===== src/rtl/cic_pkg.sv =====
// Shared types and constants for the CIC decimation path (comb and integrator chains).
package cic_pkg;

  typedef enum logic {
    IDLE = 1'b0,
    RUN  = 1'b1
  } comb_state_t;

  localparam bit QUANT_TRUNC = 1'b0;
  localparam bit QUANT_ROUND = 1'b1;

  // Index width for n entries; never narrower than one bit.
  function automatic int unsigned chan_width(input int unsigned n);
    return (n > 1) ? $clog2(n) : 1;
  endfunction

endpackage


===== src/rtl/cic_comb_delay_store.sv =====
// Per-channel, per-stage comb history registers; exposes the oldest tap and shifts in the stage input.
module cic_comb_delay_store
  import cic_pkg::*;
#(
  parameter int unsigned WIDTH      = 32,
  parameter int unsigned STAGES     = 5,
  parameter int unsigned DIFF_DELAY = 1,
  parameter int unsigned CHANNELS   = 2
) (
  input  logic                              clock,
  input  logic                              reset_n,
  input  logic [chan_width(CHANNELS)-1:0]   ch,
  input  logic [chan_width(STAGES)-1:0]     stage,
  input  logic                              shift,
  input  logic [WIDTH-1:0]                  shift_in,
  output logic [WIDTH-1:0]                  tap
);

  logic [WIDTH-1:0] mem [CHANNELS][STAGES][DIFF_DELAY];

  assign tap = mem[ch][stage][DIFF_DELAY-1];

  always_ff @(posedge clock) begin
    if (!reset_n) begin
      for (int unsigned c = 0; c < CHANNELS; c++)
        for (int unsigned s = 0; s < STAGES; s++)
          for (int unsigned j = 0; j < DIFF_DELAY; j++)
            mem[c][s][j] <= '0;
    end else if (shift) begin
      for (int unsigned j = DIFF_DELAY - 1; j > 0; j--)
        mem[ch][stage][j] <= mem[ch][stage][j-1];
      mem[ch][stage][0] <= shift_in;
    end
  end

endmodule


===== src/rtl/cic_comb_chain.sv =====
// Multi-stage, multi-channel CIC comb section sharing one subtractor across all stages and channels.
module cic_comb_chain
  import cic_pkg::*;
#(
  parameter int unsigned WIDTH      = 32,
  parameter int unsigned OUT_WIDTH  = 24,
  parameter int unsigned STAGES     = 5,
  parameter int unsigned DIFF_DELAY = 1,
  parameter int unsigned CHANNELS   = 2,
  parameter bit          ROUND      = 1'b1
) (
  input  logic                             clock,
  input  logic                             reset_n,
  input  logic                             in_strobe,
  input  logic [chan_width(CHANNELS)-1:0]  in_chan,
  input  logic [WIDTH-1:0]                 in_data,
  output logic                             in_ready,
  output logic                             out_strobe,
  output logic [chan_width(CHANNELS)-1:0]  out_chan,
  output logic [OUT_WIDTH-1:0]             out_data,
  output logic                             overrun
);

  localparam int unsigned CW   = chan_width(CHANNELS);
  localparam int unsigned SW   = chan_width(STAGES);
  localparam int unsigned DROP = WIDTH - OUT_WIDTH;
  localparam logic [CW:0] CHAN_LIMIT = (CW+1)'(CHANNELS);

  comb_state_t       state, state_next;
  logic [CW-1:0]     ch;
  logic [SW-1:0]     stage;
  logic [WIDTH-1:0]  acc, tap, diff;
  logic [OUT_WIDTH-1:0] q;
  logic              accept, last;

  assign in_ready = (state == IDLE);
  assign accept   = in_ready && in_strobe && ({1'b0, in_chan} < CHAN_LIMIT);
  assign last     = (stage == SW'(STAGES - 1));
  assign diff     = acc - tap;

  cic_comb_delay_store #(
    .WIDTH      (WIDTH),
    .STAGES     (STAGES),
    .DIFF_DELAY (DIFF_DELAY),
    .CHANNELS   (CHANNELS)
  ) u_store (
    .clock    (clock),
    .reset_n  (reset_n),
    .ch       (ch),
    .stage    (stage),
    .shift    (state == RUN),
    .shift_in (acc),
    .tap      (tap)
  );

  // Rounding adds half an output LSB in one extra bit so a positive overflow is visible.
  generate
    if (DROP == 0) begin : g_pass
      assign q = diff;
    end else if (ROUND == QUANT_TRUNC) begin : g_trunc
      assign q = diff[WIDTH-1:DROP];
    end else begin : g_round
      localparam logic [WIDTH:0] HALF = (WIDTH+1)'(1) << (DROP - 1);
      logic [WIDTH:0] sum;
      assign sum = {diff[WIDTH-1], diff} + HALF;
      assign q   = (sum[WIDTH] != sum[WIDTH-1]) ? {1'b0, {(OUT_WIDTH-1){1'b1}}}
                                                : sum[WIDTH-1:DROP];
    end
  endgenerate

  always_ff @(posedge clock) begin
    if (!reset_n) state <= IDLE;
    else          state <= state_next;
  end

  always_comb begin
    state_next = state;
    case (state)
      IDLE:    if (accept) state_next = RUN;
      RUN:     if (last)   state_next = IDLE;
      default: state_next = IDLE;
    endcase
  end

  always_ff @(posedge clock) begin
    if (!reset_n) begin
      acc        <= '0;
      ch         <= '0;
      stage      <= '0;
      out_strobe <= 1'b0;
      out_chan   <= '0;
      out_data   <= '0;
      overrun    <= 1'b0;
    end else begin
      out_strobe <= 1'b0;
      if (in_strobe && !in_ready) overrun <= 1'b1;
      if (accept) begin
        acc   <= in_data;
        ch    <= in_chan;
        stage <= '0;
      end else if (state == RUN) begin
        acc <= diff;
        if (last) begin
          out_strobe <= 1'b1;
          out_chan   <= ch;
          out_data   <= q;
        end else begin
          stage <= stage + SW'(1);
        end
      end
    end
  end

endmodule

===== config.mk =====
export PLATFORM = ihp-sg13g2
export DESIGN_NAME = cic_comb_chain
export DESIGN_NICKNAME = d
export VERILOG_FILES = /design/src/rtl/cic_pkg.sv /design/src/rtl/cic_comb_delay_store.sv /design/src/rtl/cic_comb_chain.sv
export SDC_FILE = /design/constraint.sdc
export NUM_CORES = 1
export LEC_CHECK = 0
export BUFFER_PORTS_ARGS = -buffer_cell sg13g2_buf_2
export CAP_MARGIN = 0
export CORE_MARGIN = 25
export CORE_UTILIZATION = 55
export DETAILED_ROUTE_END_ITERATION = 8
export PLACE_DENSITY = 0.76
export SLEW_MARGIN = 20
export SYNTH_ARGS = -nofsm -noshare
export SYNTH_HDL_FRONTEND = slang
export SYNTH_SLANG_ARGS = --single-unit

===== constraint.sdc =====
create_clock -name clock -period 4 [get_ports clock]
set_input_delay 0.8 -clock clock [delete_from_list [all_inputs] [get_ports clock]]
set_output_delay 0.8 -clock clock [all_outputs]
set_load 0.01 [all_outputs]

==> results of run 1 <==
[worst min-delay path by stage]
| stage | to | startpoint | slack, ns | depth (start not counted) |
|---|---|---|---|---|
| finish | u_store.mem[1][50]$_DFFE_PP_ | u_store.mem[1][50]$_DFFE_PP_ | 0.28 | 2 |
| floorplan | u_store.mem[1][97]$_DFFE_PP_ | u_store.mem[1][97]$_DFFE_PP_ | 0.26 | 2 |
| global route | u_store.mem[1][30]$_DFFE_PP_ | u_store.mem[1][30]$_DFFE_PP_ | 0.29 | 2 |
| global placement | u_store.mem[1][109]$_DFFE_PP_ | u_store.mem[1][109]$_DFFE_PP_ | 0.27 | 2 |
| CTS | u_store.mem[1][114]$_DFFE_PP_ | u_store.mem[1][114]$_DFFE_PP_ | 0.29 | 2 |
| detailed placement | u_store.mem[1][44]$_DFFE_PP_ | u_store.mem[1][44]$_DFFE_PP_ | 0.28 | 2 |
[area by class of cell]
type	instances	area (sq um)
Fill cell	3469	25300
Tie cell	385	2790
Clock inverter	1	5.44
Sequential cell	385	18900
Timing Repair Buffer	337	2680
Multi-Input combinational cell	1733	17900
Inverter	78	426
Clock buffer	66	2800
[where the power goes]
part | internal (mW) | switching, mW
Combinational | 0.487 | 0.892
Clock | 2.22 | 1.17
Sequential | 5.36 | 0.0928
Total | 8.07 | 2.15
[worst min-delay path: cells and delay by family (launching register included)]
family,cells,cell delay [ns]
flops,1,0.17
compound gates,1,0.04
simple gates,1,0.04
[routing by layer]
metal | wire length (um) | GRT usage [%]
Metal5 | 102 | 0
Metal4 | 7270 | 1.28
Metal3 | 36500 | 16.4
Metal2 | 47100 | 29.3
[flip-flops by register name (all words and copies together) (netlist names), named ones only]
| signal | count |
|---|---|
| overrun | 1 |
| ch | 1 |
| out_data | 24 |
| out_chan | 1 |
| stage | 3 |
| acc | 32 |
| state | 1 |
| u_store.mem | 320 |
| out_strobe | 1 |
[Yosys cell counts (3+ instances only)]
cell type,n,area [sq um]
nor4_1,9,98.0
mux2_1,112,2030
or4_1,16,232
nand2b_1,29,263
inv_1,77,419
and2_1,43,390
o21ai_1,424,3850
nor4_2,6,131
dfrbpq_1,385,18900
buf_16,3,136
buf_8,11,259
buf_1,225,1630
a21oi_1,72,653
and4_1,8,116
xor2_1,12,174
nor2_1,161,1170
a21o_1,20,254
or3_1,11,140
nand4_1,11,120
a221oi_1,19,276
a22oi_1,53,575
buf_2,14,127
nor2b_1,17,154
or2_1,20,181
mux4_1,37,1410
nor3_1,33,299
nand2_1,335,2430
xnor2_1,46,668
nand3_1,223,2020
and3_1,11,140
buf_4,16,232
[logic make-up (layout without fill, tap and decap cells)]
logic type	Yosys count	after routing	synth area share [%]
xor+xnor	58	58	2.13
other cells	1	385	0.0184
mux	149	149	8.71
flops	385	385	47.7
compound gates	590	590	14.3
simple gates	936	936	20.1
buf+inv	347	482	7.12
[layout by cell type (no fill, tap or decap), types with 29 or more instances in the layout]
cell and count:
a21oi_1 72, a22oi_1 53, and2_1 43, buf_1 239
buf_16 57, buf_2 90, dfrbpq_1 385, inv_1 78
mux2_1 112, mux4_1 37, nand2_1 334, nand2b_1 29
nand3_1 223, nor2_1 161, nor3_1 33, o21ai_1 424
tiehi 385, xnor2_1 46
[per-stage QoR]
stage / area [sq um] / instances / setup TNS, ns
2_1_floorplan: 42300 / 2850 / 0
3_3_place_gp: 42500 / 2907 / 0
3_5_place_dp: 42500 / 2907 / 0
4_1_cts: 45300 / 2974 / 0
5_1_grt: 45400 / 2985 / -0.107
6_report: 45400 / 2985 / 0
[repair_timing]
action | 4_1_cts | 5_1_grt
hold endpoints to repair | 0 | 0
endpoints found under the setup margin | 0 | 16
hold buffers | 0 | 0
setup buffers | 0 | 11
resized for setup | 0 | 7
==> results.md, run 1 <==
- WP depth: 20
- GRT Util Overall: 11.4%
- Peak VDD IR: 7.26 mV
- Worst EP arrival: 4.00 ns
- Initial Util: ~56%
- Register clock-pin slew on the reported worst setup and hold paths: 0.03 ns
- Overall power: 10.2 mW
- TritonCTS Buffers: 58
- Clock tree buffer depth: 3
- PwrDens: 225 nW/um^2
- Average wire per standard cell: 30.5 um
- Mapped Cells: 2466
- Hold_ws: 0.283 ns
- Final setup viols: 0
- Vias in the first global route: 18929
- Worst Setup Slack, final: 0.224 ns
- Largest net degree at the start of global routing: 9
- Clock Skew: 0.0139 ns
- Slowest cell on crit path: dfrbpq_1
- Worst setup EP type: flop
- Congestion Overflow GR: 0
- Slowest Stage Delay on Critical Path: ~0.30 ns
- Worst EP required: 4.22 ns
- Register area share after synthesis: 47.7%
- Io pins: between 60 and 70
- Detailed Route Iter0 Violations: 1715
- #FFs+latches synth: 385
- Depth of the worst register-to-register path: 20
- Status: complete, no violations
- Period minus WS final: between 3 and 4 ns
- Slew Limit Fails: 0
- Post-synthesis average cell area: 16.0 sq um
- Via Count: 19640
- Unique masters post-synth: 36
- Worst path cell trace: buf_4 > buf_2 > mux2_1 > nor2_1 > nor4_1 > nor3_1 > a221oi_1 > and2_1 > a21oi_2 > buf_1 > a221oi_1 > xnor2_1 > a221oi_1 > nand2_1 > or4_1 > nor3_2 > nand3_1 > buf_1 > buf_1 > a22oi_1
- CTS tree: built
- Worst path top cell family by delay: simple AND/OR/NAND/NOR gates
- CP bufs+invs: 5
- Ratio of cells with drive above 1 in the final layout: 5.93%
- Synth warn: 1
- DR pass1 iterations: 5
- Hold Fails Final Rpt: 0
- Maximum clock rate: 0.265 GHz
- Sink Count: ~390
- Launch point of the worst path: stage[1]$_SDFFE_PP0P_
- Antenna-violating nets left: 0
- Element type at the critical path start: flop
- Origin of the critical flop-to-flop path: stage[1]$_SDFFE_PP0P_
- Worst Setup EP: out_data[2]$_SDFFE_PN0P_
- DP Worst Slack: about 0.16 ns
- Row count: 70
- Die area: between 100000 and 150000 sq um
- Max-cap viol count: 0
- Worst-Skew Late Latency: approximately 0.36 ns
- Slew Limit Headroom: 49.0%
- HP Class: flop to flop
- Chip height: 318 um
- First-pass GRT wire length: around 140000 um
- Core area: roughly 71000 sq um
- Post-Synthesis Cell Area: 39500 sq um
- DIE WIDTH: 318 um
- Worst R2R Setup Slack: between 0.2 and 0.25 ns
- Final WL: 91000 um
- Worst R2R End: out_data[2]$_SDFFE_PN0P_
- TAP cells: 0
- Initial antenna violation count: 1
- Fin nets: about 3000
- Ant. Diodes: 0
- End-of-flow core utilization: 64.2%
- Top FF cell, synth: dfrbpq_1
- Syn-to-layout area delta: 14.9%
- Gp weighted congestion: roughly 0.54
- Root Driver: buf_8
- Fin crit share: 94.4%
- Leakage: 1840 nW
- H-Tree Depth: 3
- CP Class: flop to flop
- Dpl hpwl: 71600 um
- Max-fanout violation count: 0
- Critical Path Fanout Max: 8
- Routed vias/inst: 6.58
- Least-Margin Pin Slew: 1.28 ns
- IO buf count: 63
- DRC violations left: 0
Note: power is estimated with default switching activity, not from simulation.
==> run 2: changes to the inputs <==
- CAP_MARGIN: 0 -> 20
- PLACE_DENSITY: 0.76 -> 0.79
- RECOVER_POWER: default -> 100
- clock period: 4 -> 3.3 ns (I/O delays scaled with it)
==> run 2 against run 1 <==
Against the previous run: the run now ends with negative setup slack unresolved; total power grew 22%; clock power rose by 21%; final area grew 2.5%; register-to-register slack lost 0.25 ns; flip-flop and latch count unchanged; critical endpoint is now out_data[13]$_SDFFE_PN0P_; largest power group unchanged; highest routed layer unchanged.
==> results.md, run 2 (synthesis results as in run 1) <==
- Status: finished, violations left
- Violated checks: negative setup slack
- Detailed Route Iter0 Violations: 1482 (-14%)
- Final WL: 91400 um (+0.49%)
- Hold path cells: 2 (unchanged)
- Congestion Overflow GR: 0 (unchanged)
- RSZ-0062 raised after global routing: true
- Fin crit share: 101% (+6.3 points)
- Slowest Stage Delay on Critical Path: 0.28 ns (-0.02 ns)
- PwrDens: 269 nW/um^2 (+19%)
- GRT Util Overall: 11.3% (-0.036 points)
- Depth of the worst register-to-register path: 23 (+15%)
- First-pass GRT wire length: 137000 um (+0.12%)
- Io pins: 64 (unchanged)
- Slew Limit Fails: 0 (unchanged)
- Slew Limit Headroom: 71.2% (+22 points)
- Worst EP required: 3.51 ns (-0.71 ns)
- Slowest cell on crit path: buf_1
- Register clock-pin slew on the reported worst setup and hold paths: 0.03 ns (about the same)
- Worst setup EP type: flop
- Antenna-violating nets left: 0 (unchanged)
- Dpl hpwl: 70500 um (-1.6%)
- Root Driver: buf_8
- Top cell by count, worst path: buf_1
- Element type at the critical path start: flop
- Commonest non-fill, non-tap cells in the layout: 424 x o21ai_1, 385 x tiehi, 382 x dfrbpq_1
- Worst path cell trace: inv_2 > buf_1 > buf_1 > o21ai_1 > buf_1 > and3_1 > a21oi_1 > nand4_1 > buf_2 > nor2_2 > and4_1 > a22oi_1 > buf_1 > a21oi_1 > o21ai_1 > buf_1 > mux2_1 > a22oi_1 > nor3_2 > nand3_1 > buf_8 > buf_8 > a22oi_1
- Least-Margin Pin Slew: 0.723 ns (-0.557 ns)
- DIE WIDTH: 318 um (unchanged)
- CP Class: flop to flop
- DR pass1 iterations: 5 (unchanged)
- Chip height: 318 um (unchanged)
- Combinational share of power: 14.4% (+0.9 points)
- Ratio of cells with drive above 1 in the final layout: 6.77% (+0.84 points)
- TritonCTS Buffers: 58 (unchanged)
- Worst R2R End: out_data[13]$_SDFFE_PN0P_
- IO buf count: 63 (unchanged)
- Max-fanout violation count: 0 (unchanged)
- Core area: 70700 sq um (unchanged)
- Fin nets: 3117 (+3.4%)
- Pint: 9.86 mW (+22%)
- Sink Count: 385 (unchanged)
- Row count: 70 (unchanged)
- Clock tree buffer depth: 3 (unchanged)
- Syn-to-layout area delta: 17.7%
- Worst EP arrival: 3.53 ns (-0.47 ns)
- Critical Path Fanout Max: 8 (unchanged)
- Most common cell after layout, fill and taps aside: o21ai_1
- Routed vias/inst: 6.55 (-0.42%)
- DP Worst Slack: -0.0822 ns (-0.244 ns)
- Via Count: 20233 (+3.0%)
- Sw power: 2.64 mW (+22%)
- HP Start: u_store.mem[1][111]$_DFFE_PP_
- Die area: 101000 sq um (unchanged)
- Leakage: 1790 nW (-2.5%)
- DRC violations left: 0 (unchanged)
- Clock Skew: 0.0171 ns (+0.00322 ns)
- Fillers: 3368 (-2.9%)
- CTS tree: built
- Origin of the critical flop-to-flop path: stage[2]$_SDFFE_PP0P_
- Worst Setup Slack, final: -0.0225 ns (-0.246 ns)
- Initial antenna violation count: 0 (-1)
- Vias in the first global route: 18937 (+0.042%)
- Largest regs: u_store.mem: 320 flops, acc: 32 flops, out_data: 24 flops
- Initial Util: 55.9% (unchanged)
- HP Class: flop to flop
- Clk pwr share: 32.8% (-0.4 points)
- Largest net degree at the start of global routing: 9 (unchanged)
- TAP cells: 0 (unchanged)
- H-Tree Depth: 3 (unchanged)
- Part of the power in registers: 52.8% (-0.6 points)
- Hold Fails Final Rpt: 0 (unchanged)
- Biggest register: u_store.mem
- Worst-Skew Late Latency: 0.35 ns (about the same)
- Max-cap viol count: 0 (unchanged)
- End-of-flow core utilization: 65.8% (+1.6 points)
- Max reg flops: 320 (unchanged)
- Sw frac: 21.1% (about the same)
- Peak VDD IR: 6.44 mV (-11%)
- Maximum clock rate: 0.301 GHz (+14%)
- Gp weighted congestion: 0.522 (-3.3%)
- Average wire per standard cell: 29.6 um (-2.9%)
- Period minus WS final: 3.32 ns (-0.454 ns)
- Hold worst-path end: u_store.mem[1][111]$_DFFE_PP_
- Final setup viols: 3 (+3)
- Worst R2R Setup Slack: -0.02 ns (-0.25 ns)
- Ant. Diodes: 0 (unchanged)
==> run 2: changes by cell type in the layout (fill, tap and decap cells not counted), moves of 4 or more <==
| cell | delta |
|---|---|
| nor3_2 | +5 |
| nor2_2 | +4 |
| nor4_1 | -6 |
| nand2_2 | +4 |
| buf_2 | -14 |
| nor2_1 | -4 |
| buf_1 | +102 |
| nor4_2 | +6 |
| nor3_1 | -5 |
| nand2_1 | -4 |
| buf_8 | +11 |
==> run 2: worst max-delay path: cells and delay by family (launching register included) <==
kind | cells | cell delay [ns]
buf+inv | 9 | 1.27
flops | 1 | 0.21
compound gates | 7 | 0.81
simple gates | 6 | 0.77
mux | 1 | 0.13
==> run 2: power groups by stage <==
stage / logic [mW] / clock network, mW / registers [mW]
5_1_grt: 1.95 / 4.26 / 6.61
3_5_place_dp: 1.62 / 0 / 6.65
2_1_floorplan: 1.25 / 0 / 6.57
6_report: 1.80 / 4.10 / 6.61
4_1_cts: 1.64 / 4.09 / 6.60
3_3_place_gp: 1.58 / 0 / 6.65
==> run 2: metal layers <==
| metal | track usage [%] | share of wire [%] | wire (um) | vias up |
|---|---|---|---|---|
| Metal5 | 0 | 0.081 | 74 | - |
| Metal4 | 0.959 | 8.5 | 7770 | 22 |
| Metal3 | 16.3 | 40 | 36700 | 1055 |
| Metal2 | 29.5 | 51 | 46900 | 9460 |
| Metal1 | - | - | - | 9696 |
==> run 2: layout make-up <==
class                      instances  area (sq um)  share of cell area (%)
timing repair buffer             440          3640                    7.82
sequential                       385         18900                    40.5
clock buffer                      66          2800                    6.01
inverter                          78           426                   0.916
clock inverter                     1          5.44                  0.0117
multi-input combinational       1733         18000                    38.7
tie                              385          2790                    6.00
==> run 2: timing repair <==
item                       CTS  global route
setup buffers                5            58
pin swaps                    3            59
hold buffers                 0             0
setup endpoints to repair   18            26
cloned                       0             0
gates resized for setup      5            67
==> run 2: worst max path at each step <==
stage                          startpoint                   endpoint  slack (ns)  depth (start not counted)
floorplan           stage[1]$_SDFFE_PP0P_  out_data[12]$_SDFFE_PN0P_        0.30                         25
global placement    stage[0]$_SDFFE_PP0P_  out_data[19]$_SDFFE_PN0P_        0.05                         19
detailed placement  stage[0]$_SDFFE_PP0P_  out_data[20]$_SDFFE_PN0P_       -0.08                         20
CTS                 stage[1]$_SDFFE_PP0P_   out_data[5]$_SDFFE_PN0P_       0.001                         21
global route        stage[1]$_SDFFE_PP0P_  out_data[13]$_SDFFE_PN0P_       -0.20                         21
finish              stage[2]$_SDFFE_PP0P_  out_data[13]$_SDFFE_PN0P_       -0.02                         23
==> run 2: per-stage QoR <==
| stage | area, sq um | TNS (ns) | total power, mW | instances | hold WS (ns) |
|---|---|---|---|---|---|
| 2_1_floorplan | 42300 | 0 | 7.83 | 2850 | 0.262 |
| 3_3_place_gp | 43000 | 0 | 8.23 | 2958 | 0.271 |
| 3_5_place_dp | 43000 | -1.02 | 8.28 | 2958 | 0.275 |
| 4_1_cts | 45800 | 0 | 12.3 | 3030 | 0.285 |
| 5_1_grt | 46500 | -4.01 | 12.8 | 3088 | 0.298 |
| 6_report | 46500 | -0.0447 | 12.5 | 3088 | 0.284 |
==> run 3: changes to the inputs <==
- RECOVER_POWER: 100 -> default
==> run 3 against run 2 <==
Against the previous run: the flow still finishes with violations (negative setup slack); core utilization increased by 0.077 points; non-clock buffer count unchanged; worst setup slack improved by 0.011 ns; flip-flop and latch count unchanged; die area unchanged; highest routed layer unchanged.
==> results.md, run 3 (synthesis results as in run 1) <==
- Die area: 101000 sq um (unchanged)
- Worst EP arrival: 3.52 ns (about the same)
- Origin of the critical flop-to-flop path: stage[2]$_SDFFE_PP0P_
- Core area: 70700 sq um (unchanged)
- Fin crit share: 100% (-0.33 points)
- Slowest Stage Delay on Critical Path: 0.27 ns (about the same)
- Least-Margin Pin Slew: 0.737 ns (+0.0140 ns)
- WP depth: 23 (unchanged)
- TAP cells: 0 (unchanged)
- Hold path cells: 2 (unchanged)
- Vias in the first global route: 18937 (unchanged)
- DP Worst Slack: -0.0822 ns (unchanged)
- PwrDens: 268 nW/um^2 (-0.16%)
- HP Class: flop to flop
- Worst path top cell family by delay: buffers and inverters
- DRC violations left: 0 (unchanged)
- Io pins: 64 (unchanged)
- Max reg flops: 320 (unchanged)
- DR pass1 iterations: 5 (unchanged)
- Commonest non-fill, non-tap cells in the layout: 424 x o21ai_1, 385 x tiehi, 382 x dfrbpq_1
- Biggest register: u_store.mem
- Sink Count: 385 (unchanged)
- Worst EP required: 3.51 ns (about the same)
- Via Count: 20141 (-0.45%)
- H-Tree Depth: 3 (unchanged)
- Peak VDD IR: 6.45 mV (+0.12%)
- End-of-flow core utilization: 65.9% (+0.077 points)
- CP Class: flop to flop
- Max-fanout violation count: 0 (unchanged)
- Hold Fails Final Rpt: 0 (unchanged)
- Dpl hpwl: 70500 um (unchanged)
- Final setup viols: 1 (-2)
- Area after DPL: 43000 sq um (unchanged)
- Hold_ws: 0.284 ns (+0.00000900 ns)
- Slew Limit Fails: 0 (unchanged)
- Maximum clock rate: 0.302 GHz (+0.33%)
- Period minus WS final: 3.31 ns (-0.0110 ns)
- Root Driver: buf_8
- Fillers: 3346 (-0.65%)
- Element type at the critical path start: flop
- Worst Setup Slack, final: -0.0116 ns (+0.0110 ns)
- DIE WIDTH: 318 um (unchanged)
- Gp weighted congestion: 0.522 (unchanged)
- Largest regs: u_store.mem: 320 flops, acc: 32 flops, out_data: 24 flops
- Ratio of cells with drive above 1 in the final layout: 7.74% (+0.97 points)
- Congestion Overflow GR: 0 (unchanged)
- Slew Limit Headroom: 70.6% (-0.56 points)
- Leakage: 1800 nW (+0.12%)
- Final WL: 91500 um (about the same)
- Row count: 70 (unchanged)
- Routed vias/inst: 6.52 (-0.45%)
- Status: finished, violations left
- Initial Util: 55.9% (unchanged)
- TritonCTS Buffers: 58 (unchanged)
- HP Start: u_store.mem[1][111]$_DFFE_PP_
- Sequential Area: 18900 sq um (unchanged)
- Top cell by count, worst path: buf_1
- Non-Filler Instances: 3088 (unchanged)
- Detailed Route Iter0 Violations: 1472 (-0.67%)
- Register clock-pin slew on the reported worst setup and hold paths: 0.03 ns (about the same)
- Post-route cell area: 46600 sq um (+0.12%)
- Metal3 wire len: 36700 um (about the same)
- IO buf count: 63 (unchanged)
- Chip height: 318 um (unchanged)
- Average wire per standard cell: 29.6 um (about the same)
- Area of the multi-input gates: 18000 sq um (unchanged)
- Worst-Skew Late Latency: 0.35 ns (about the same)
- CTS tree: built
- DR WL Metal4: 7440 um (-4.2%)
- Worst path cell trace: inv_2 > buf_1 > buf_1 > o21ai_1 > buf_1 > and3_1 > a21oi_1 > nand4_1 > buf_2 > nor2_2 > and4_1 > a22oi_1 > buf_1 > a21oi_1 > o21ai_1 > buf_1 > mux2_1 > a22oi_1 > nor3_2 > nand3_1 > buf_8 > buf_8 > a22oi_1
- Critical Path Fanout Max: 8 (unchanged)
- Wire length on Metal2: 47300 um (+0.85%)
- Clock tree buffer depth: 3 (unchanged)
- Slowest cell on crit path: buf_1
- Clock Skew: 0.0134 ns (-0.00372 ns)
- RSZ-0062 raised after global routing: true
- First-pass GRT wire length: 137000 um (unchanged)
- Most common cell after layout, fill and taps aside: o21ai_1
- Antenna-violating nets left: 0 (unchanged)
- Fin nets: 3117 (unchanged)
- Max-cap viol count: 0 (unchanged)
- Fin Setup TNS: -0.0116 ns (+0.0332 ns)
- Post-Place Cells: 2958 (unchanged)
- Depth of the worst register-to-register path: 23 (unchanged)
- CP bufs+invs: 9 (unchanged)
- Violated checks: negative setup slack
- Launch point of the worst path: stage[2]$_SDFFE_PP0P_
- Ant. Diodes: 0 (unchanged)
- GRT Util Overall: 11.3% (unchanged)
- Initial antenna violation count: 0 (unchanged)
- Worst setup EP type: flop
- Overall power: 12.5 mW (about the same)
- Syn-to-layout area delta: 17.9%
- Largest net degree at the start of global routing: 9 (unchanged)
==> run 3: cell types whose count changed in the layout (fill, tap and decap cells not counted) <==
cell   previous run  this run
buf_2            76       106
buf_1           341       311
==> run 3: tightest hold or removal path, stage by stage (launching register included) <==
cell and delay (ns):
dfrbpq_1 0.18, nand2_1 0.04, o21ai_1 0.04
==> run 3: area by class of cell <==
type | instances | share of cell area [%]
clock buffers | 66 | 6.00
clock inverters | 1 | 0.0117
inverters | 78 | 0.915
multi-input cells | 1733 | 38.7
flip-flops and latches | 385 | 40.5
tie cells | 385 | 6.00
repair buffers | 440 | 7.92
==> run 3: per-layer routing <==
metal | GRT usage, % | part of all wire (%) | vias to the layer above
Metal5 | 0 | 0.10 | -
Metal3 | 16.3 | 40 | 991
Metal1 | - | - | 9694
Metal2 | 29.5 | 52 | 9441
Metal4 | 0.959 | 8.1 | 15
==> run 3: where the power goes <==
part	internal, mW	switching [mW]
sequential	6.50	0.106
clock	2.69	1.40
combinational	0.674	1.12
==> run 3: path summary, 6_finish.rpt <==
path | endpoint | slack (ns)
setup reg to reg | out_data[13]$_SDFFE_PN0P_ | -0.01
hold reg to reg | u_store.mem[1][111]$_DFFE_PP_ | 0.28
hold / removal | u_store.mem[1][111]$_DFFE_PP_ | 0.28
setup / recovery | out_data[13]$_SDFFE_PN0P_ | -0.01
==> run 3: what timing repair did <==
item	in CTS	in global routing
pin swaps	3	59
gates resized for setup	5	67
endpoints found under the setup margin	18	26
setup buffers	5	58
hold buffers	0	0
